===== config.mk =====
export PLATFORM = asap7
export DESIGN_NAME = fc_layer_seq_flat
export DESIGN_NICKNAME = d
export VERILOG_FILES = /design/src/rtl/fc_layer_seq_if.sv /design/src/rtl/fc_layer_seq.sv /design/src/flat_wrapper.sv
export SDC_FILE = /design/constraint.sdc
export NUM_CORES = 1
export LEC_CHECK = 0
export BUFFER_PORTS_ARGS = -buffer_cell BUFx2_ASAP7_75t_R
export CAP_MARGIN = 20
export CORE_MARGIN = 2
export CORE_UTILIZATION = 43
export CORNER = TC
export CTS_CLUSTER_DIAMETER = 15
export CTS_CLUSTER_SIZE = 8
export DETAILED_ROUTE_END_ITERATION = 6
export GPL_TIMING_DRIVEN = 0
export PLACE_DENSITY = 0.66
export SLEW_MARGIN = 5
export SYNTH_ARGS = -nofsm -noshare
export SYNTH_HDL_FRONTEND = slang
export SYNTH_SLANG_ARGS = --single-unit
export TNS_END_PERCENT = 10

===== constraint.sdc =====
# times in ps, capacitances in fF
create_clock -name clk -period 523 [get_ports clk]
set_input_delay 26.15 -clock clk [delete_from_list [all_inputs] [get_ports clk]]
set_output_delay 26.15 -clock clk [all_outputs]
set_load 1 [all_outputs]

===== src/rtl/fc_layer_seq_if.sv =====
// Stream bundle for fc_layer_seq: input element stream in, neuron result stream out.
// master = environment side (upstream producer + downstream consumer), slave = sequencer side.
interface fc_layer_seq_if #(
  parameter int WIDTH = 8,
  parameter int ZW    = 22,
  parameter int OUT   = 10
);
  localparam int SW = $clog2(OUT);

  logic             in_valid;
  logic             in_ready;
  logic [WIDTH-1:0] in_data;
  logic             out_valid;
  logic             out_ready;
  logic [ZW-1:0]    out_data;
  logic [SW-1:0]    out_idx;
  logic             out_last;

  modport master (
    output in_valid, in_data, out_ready,
    input  in_ready, out_valid, out_data, out_idx, out_last
  );

  modport slave (
    input  in_valid, in_data, out_ready,
    output in_ready, out_valid, out_data, out_idx, out_last
  );
endinterface


===== src/rtl/fc_layer_seq.sv =====
// Sequencer for a combinational fully-connected neuron bank: loads a streamed vector, then
// steps neuron_sel and streams each settled result out. Optional argmax tracking under FC_ARGMAX_EN.
module fc_layer_seq #(
  parameter int WIDTH  = 8,
  parameter int IN     = 84,
  parameter int OUT    = 10,
  parameter int ZW     = 22,
  parameter int SETTLE = 2
) (
  input  logic                    clk,
  input  logic                    rst,
  fc_layer_seq_if.slave           bus,
  output logic [IN*WIDTH-1:0]     x_bus,
  output logic [$clog2(OUT)-1:0]  neuron_sel,
  input  logic [ZW-1:0]           z_in,
  output logic                    busy
`ifdef FC_ARGMAX_EN
  ,
  output logic [$clog2(OUT)-1:0]  argmax_idx,
  output logic                    argmax_valid
`endif
);

  localparam int SW  = $clog2(OUT);
  localparam int CW  = $clog2(IN);
  localparam int SCW = (SETTLE > 1) ? $clog2(SETTLE) : 1;

  typedef enum logic [1:0] {S_LOAD, S_SETTLE, S_EMIT} state_t;

  state_t           state_q, state_d;
  logic [CW-1:0]    cnt_q;
  logic [SCW-1:0]   scnt_q;
  logic [WIDTH-1:0] x_q [IN];

  logic accept, last_beat, capture, drain;

  assign bus.in_ready = (state_q == S_LOAD);
  assign busy         = (state_q != S_LOAD);

  assign accept    = bus.in_valid && (state_q == S_LOAD);
  assign last_beat = accept && (cnt_q == CW'(IN - 1));
  assign capture   = (state_q == S_SETTLE) && (scnt_q == '0);
  assign drain     = (state_q == S_EMIT) && bus.out_ready;

  for (genvar k = 0; k < IN; k++) begin : g_xbus
    assign x_bus[k*WIDTH +: WIDTH] = x_q[k];
  end

  // NOTE: state_d gets its hold value before the case so no path leaves it unassigned (no latch).
  always_comb begin
    state_d = state_q;
    case (state_q)
      S_LOAD:   if (last_beat) state_d = S_SETTLE;
      S_SETTLE: if (capture)   state_d = S_EMIT;
      S_EMIT:   if (drain)     state_d = bus.out_last ? S_LOAD : S_SETTLE;
      default:  state_d = S_LOAD;
    endcase
  end

  // NOTE: registers use <= so every flop samples pre-edge values regardless of statement order.
  always_ff @(posedge clk) begin
    if (rst) state_q <= S_LOAD;
    else     state_q <= state_d;
  end

  always_ff @(posedge clk) begin
    if (rst) begin
      cnt_q         <= '0;
      scnt_q        <= '0;
      neuron_sel    <= '0;
      bus.out_valid <= 1'b0;
      bus.out_data  <= '0;
      bus.out_idx   <= '0;
      bus.out_last  <= 1'b0;
      // NOTE: the vector store is flops, not RAM, and is cleared so x_bus reads zero out of reset.
      for (int i = 0; i < IN; i++) x_q[i] <= '0;
    end else begin
      if (accept) begin
        x_q[cnt_q] <= bus.in_data;
        cnt_q      <= last_beat ? '0 : cnt_q + 1'b1;
      end
      if (last_beat) begin
        neuron_sel <= '0;
        scnt_q     <= SCW'(SETTLE - 1);
      end
      if ((state_q == S_SETTLE) && !capture) scnt_q <= scnt_q - 1'b1;
      // z_in has been stable for SETTLE edges here, so it is safe to sample.
      if (capture) begin
        bus.out_data  <= z_in;
        bus.out_idx   <= neuron_sel;
        bus.out_last  <= (neuron_sel == SW'(OUT - 1));
        bus.out_valid <= 1'b1;
      end
      if (drain) begin
        bus.out_valid <= 1'b0;
        if (!bus.out_last) begin
          neuron_sel <= neuron_sel + 1'b1;
          scnt_q     <= SCW'(SETTLE - 1);
        end
      end
    end
  end

`ifdef FC_ARGMAX_EN
  logic [ZW-1:0] max_q;
  logic [SW-1:0] run_idx_q;

  // Strict compare keeps the lowest index on ties; index 0 always seeds the running max.
  always_ff @(posedge clk) begin
    if (rst) begin
      max_q        <= '0;
      run_idx_q    <= '0;
      argmax_idx   <= '0;
      argmax_valid <= 1'b0;
    end else begin
      argmax_valid <= 1'b0;
      if (capture && ((neuron_sel == '0) || (z_in > max_q))) begin
        max_q     <= z_in;
        run_idx_q <= neuron_sel;
      end
      if (drain && bus.out_last) begin
        argmax_valid <= 1'b1;
        argmax_idx   <= run_idx_q;
      end
    end
  end
`endif

endmodule


===== src/flat_wrapper.sv =====
// flat-port wrapper written by rule: the top's interface ports become plain ports
module fc_layer_seq_flat 
#(
  parameter int WIDTH  = 8,
  parameter int IN     = 84,
  parameter int OUT    = 10,
  parameter int ZW     = 22,
  parameter int SETTLE = 2
)
  (clk, rst, x_bus, neuron_sel, z_in, busy, bus_in_valid, bus_in_data, bus_out_ready, bus_in_ready, bus_out_valid, bus_out_data, bus_out_idx, bus_out_last);
  fc_layer_seq_if #(.WIDTH(WIDTH), .ZW(ZW), .OUT(OUT)) bus_i ();
  input  logic clk;
  input  logic rst;
  output logic [IN*WIDTH-1:0] x_bus;
  output logic [$clog2(OUT)-1:0] neuron_sel;
  input  logic [ZW-1:0] z_in;
  output logic busy;
  input wire logic [$bits(bus_i.in_valid)-1:0] bus_in_valid;
  input wire logic [$bits(bus_i.in_data)-1:0] bus_in_data;
  input wire logic [$bits(bus_i.out_ready)-1:0] bus_out_ready;
  output wire logic [$bits(bus_i.in_ready)-1:0] bus_in_ready;
  output wire logic [$bits(bus_i.out_valid)-1:0] bus_out_valid;
  output wire logic [$bits(bus_i.out_data)-1:0] bus_out_data;
  output wire logic [$bits(bus_i.out_idx)-1:0] bus_out_idx;
  output wire logic [$bits(bus_i.out_last)-1:0] bus_out_last;
  assign bus_i.in_valid = bus_in_valid;
  assign bus_i.in_data = bus_in_data;
  assign bus_i.out_ready = bus_out_ready;
  assign bus_in_ready = bus_i.in_ready;
  assign bus_out_valid = bus_i.out_valid;
  assign bus_out_data = bus_i.out_data;
  assign bus_out_idx = bus_i.out_idx;
  assign bus_out_last = bus_i.out_last;
  fc_layer_seq #(.WIDTH(WIDTH), .IN(IN), .OUT(OUT), .ZW(ZW), .SETTLE(SETTLE)) u_core (.clk(clk), .rst(rst), .bus(bus_i), .x_bus(x_bus), .neuron_sel(neuron_sel), .z_in(z_in), .busy(busy));
endmodule

==> results.py <==
metrics = {
    "routing": {
        "m4_length_mm": 2.39,
        "wl_m3_mm": 7.80,
        "remaining_drc_errors": 0,
        "routed_wl_mm": 17.0,
        "wl_m2_mm": 6.16,
        "via_per_inst": 7.76,
        "postRouteAntennaNets": 0,
        "first_pass_iters": 4,
        "wl_per_cell_um": 3.27,
        "drtIter0Drc": 1023,
        "vias": 40375,
    },
    "timing": {
        "slew_viol_final": 0,
        "period_share_pct": 64.8,
        "layout_min_cycle_time_ps": 339,
        "clock.fmax_mhz": 2950,
        "hold_viol_final": 0,
        "holdWs_ps": 8.31,
        "tightestPinTransition_ps": 96.8,
        "finalSetupTns_ps": 0,
        "relSlewSlack_pct": 69.7,
        "skew_ps": 11.4,
        "rsz0062_at_grt": "false",
        "setup_viol": 0,
    },
    "setup_path": {
        "crit_required_ps": 620,
        "critical_path.max_fanout": 10,
        "critPathCaptureType": "flop",
        "criticalPathCategory": "flop to flop",
        "cp-start-kind": "flop",
        "cp_data_arrival_time_ps": 436,
    },
    "floorplan": {
        "dieArea_um2": 1390,
        "die_h_um": 37.3,
        "coreArea_um2": 1090,
        "rows": 122,
        "die_x_um": 37.3,
        "io_pins": 740,
        "initial_core_util_pct": 43.6,
    },
    "global_route": {
        "overflow": 0,
        "grt_pass1_vias": 34802,
        "grt_max_degree": 14,
        "grt_first_pass_wirelength_mm": 23.5,
        "track_usage_pct": 14.0,
    },
    "pwr": {
        "seqPwrFrac_pct": 43.1,
        "ir_drop_uv": 3320,
        "intPower_w": 0.00295,
        "comb_power_share_pct": 5.0,
        "leakage_nw": 626,
        "cellPowerDensity_nw_per_um2": 6600,
        "p_switching_w": 0.000863,
        "p_sw_share_pct": 22.6,
        "clockPowerShare_pct": 51.9,
    },
    "final_layout": {
        "final_cell_mix": "BUFx2 (1117), INVx1 (721), DFFHQNx1 (714)",
        "utilization_pct": 52.8,
        "area_growth_pct": 21.1,
        "num-nets-final": 4928,
        "final_common_cell": "BUFx2",
        "drive_gt1_share_pct": 35.0,
        "antenna_cells": 0,
    },
    "yosys": {
        "avgSynthCellArea_um2": 0.120,
        "syn_nets": 4014,
        "yosysSeqAreaShare_pct": 43.6,
        "synthDistinctLibCells": 36,
        "netlist_top_cells_area": "DFFHQNx1 (44%), NOR2x1 (8.5%), AO21x1 (7.7%), INVx1 (6.6%), AND3x1 (5.5%)",
        "synth_flop_cell": "DFFHQNx1",
        "synth_area_um2": 477,
        "ys_ff_latch": 714,
        "async_reset_ff_share_pct": 0,
        "ys_warn_count": 1,
        "post-synth-top-area-fraction_pct": 43.6,
        "yosysTopAreaCell": "DFFHQNx1",
        "postSynthCellCount": 3980,
    },
    "status": {
        "status": "finished, final reports clean",
    },
    "clock_tree": {
        "cts_buffers": 99,
        "clk_latency_ps": 109,
        "clk_pin_slew_ps": 11,
        "cts.sinks": 714,
        "htree_levels": 3,
        "clock-root-buffer": "BUFx8",
        "ctsResizeCount": 0,
        "max-clock-path-buffers": 3,
        "cts_tree": "done",
    },
    "place": {
        "place_hpwl_mm": 13.0,
        "port_buffers": 737,
        "gp_congestion": 0.610,
    },
    "min_path": {
        "min_path_type": "primary input to flop",
    },
    "job": {
        "drv_cap": 0,
    },
}
-- repair_timing --
item	CTS	global route
endpoints found under the setup margin	0	0
setup buffers	0	0
hold buffers	76	0
hold endpoints to repair	56	0
-- cell usage after synthesis (2+ instances only) --
cell	n
AND4x1	142
AOI211x1	16
OR3x2	7
OAI21x1	130
AO21x1	419
OR4x2	6
OR3x1	10
AOI21x1	4
OR2x2	155
INVx2	2
INVx3	2
INVx1	721
AND2x2	25
BUFx12f	2
AO32x1	8
AND4x2	2
OR4x1	137
AO21x2	63
DFFHQNx1	714
OA21x2	68
AND3x1	298
OR5x1	68
XNOR2x2	4
NAND2x1	47
NOR2x1	463
BUFx2	304
AND5x2	6
AND5x1	6
BUFx6f	8
BUFx3	43
OA211x2	95
-- area by class of cell --
| type | count | area [um2] |
|---|---|---|
| multi-input cells | 2183 | 210 |
| fillers | 6017 | 516 |
| plain buffers | 357 | 27.6 |
| clock inverters | 6 | 1.30 |
| well taps | 306 | 8.92 |
| repair buffers | 813 | 59.3 |
| clock buffers | 101 | 31.1 |
| inverters | 726 | 31.9 |
| flip-flops and latches | 714 | 208 |
-- critical path, stage by stage (launching register included) --
cell      delay (ps)
DFFHQNx1          81
INVx1             36
OR3x1             64
BUFx3             44
OR4x2             60
AO21x2            32
-- final timing paths --
check                                                startpoint                              end  slack [ps]  cells past startpoint
worst max register to register   u_core.state_q[0]$_SDFFE_PP0P_  u_core.x_q[32][0]$_SDFFCE_PN0P_         184                      5
worst min register to register  u_core.x_q[83][2]$_SDFFCE_PN0P_  u_core.x_q[83][2]$_SDFFCE_PN0P_          64                      2
worst max-delay path             u_core.state_q[0]$_SDFFE_PP0P_  u_core.x_q[32][0]$_SDFFCE_PN0P_         184                      5
worst min-delay path                             bus_in_data[2]  u_core.x_q[14][2]$_SDFFCE_PN0P_           8                      4
-- routing by layer --
layer  GRT usage (%)  vias up
M3              27.6     3241
M4              6.38      589
M1                 -    14750
M7                 0        -
M6                 0        0
M2              31.0    21787
M5              3.42        8
-- power by group through the flow --
| stage | registers [W] | logic (W) | clock network [W] |
|---|---|---|---|
| 3_5_place_dp | 0.00168 | 0.000179 | 0 |
| 2_1_floorplan | 0.00168 | 0.000124 | 0 |
| 6_report | 0.00165 | 0.000189 | 0.00198 |
| 5_1_grt | 0.00164 | 0.000194 | 0.00204 |
| 3_3_place_gp | 0.00168 | 0.000179 | 0 |
| 4_1_cts | 0.00165 | 0.000186 | 0.00198 |
-- state kept, by name, summed over array words and instances, names as in the netlist --
signal                count
u_core.neuron_sel         4
u_core.scnt_q             1
u_core.x_q              672
u_core.bus.out_idx        4
u_core.bus.out_valid      1
u_core.bus.out_last       1
u_core.cnt_q              7
u_core.bus.out_data      22
u_core.state_q            2
-- logic make-up after synthesis --
family | count (synthesis) | share of synthesized area (%)
xor gates and xnor gates | 4 | 0.134
and+or+nand+nor | 1376 | 26.9
DFF | 714 | 43.6
AOI/OAI and AO/OA | 803 | 16.9
buffers and inverters | 1083 | 12.5
-- metrics by stage --
step	power [W]	worst slack (ps)	cells	cell area, um2
after floorplan	0.00181	241	3980	477
after CTS	0.00382	189	5206	578
after global placement	0.00186	194	5023	540
after global routing	0.00388	175	5206	578
after detailed placement	0.00186	194	5023	540
final	0.00382	184	5206	578
(Power assumes the default switching activity.)
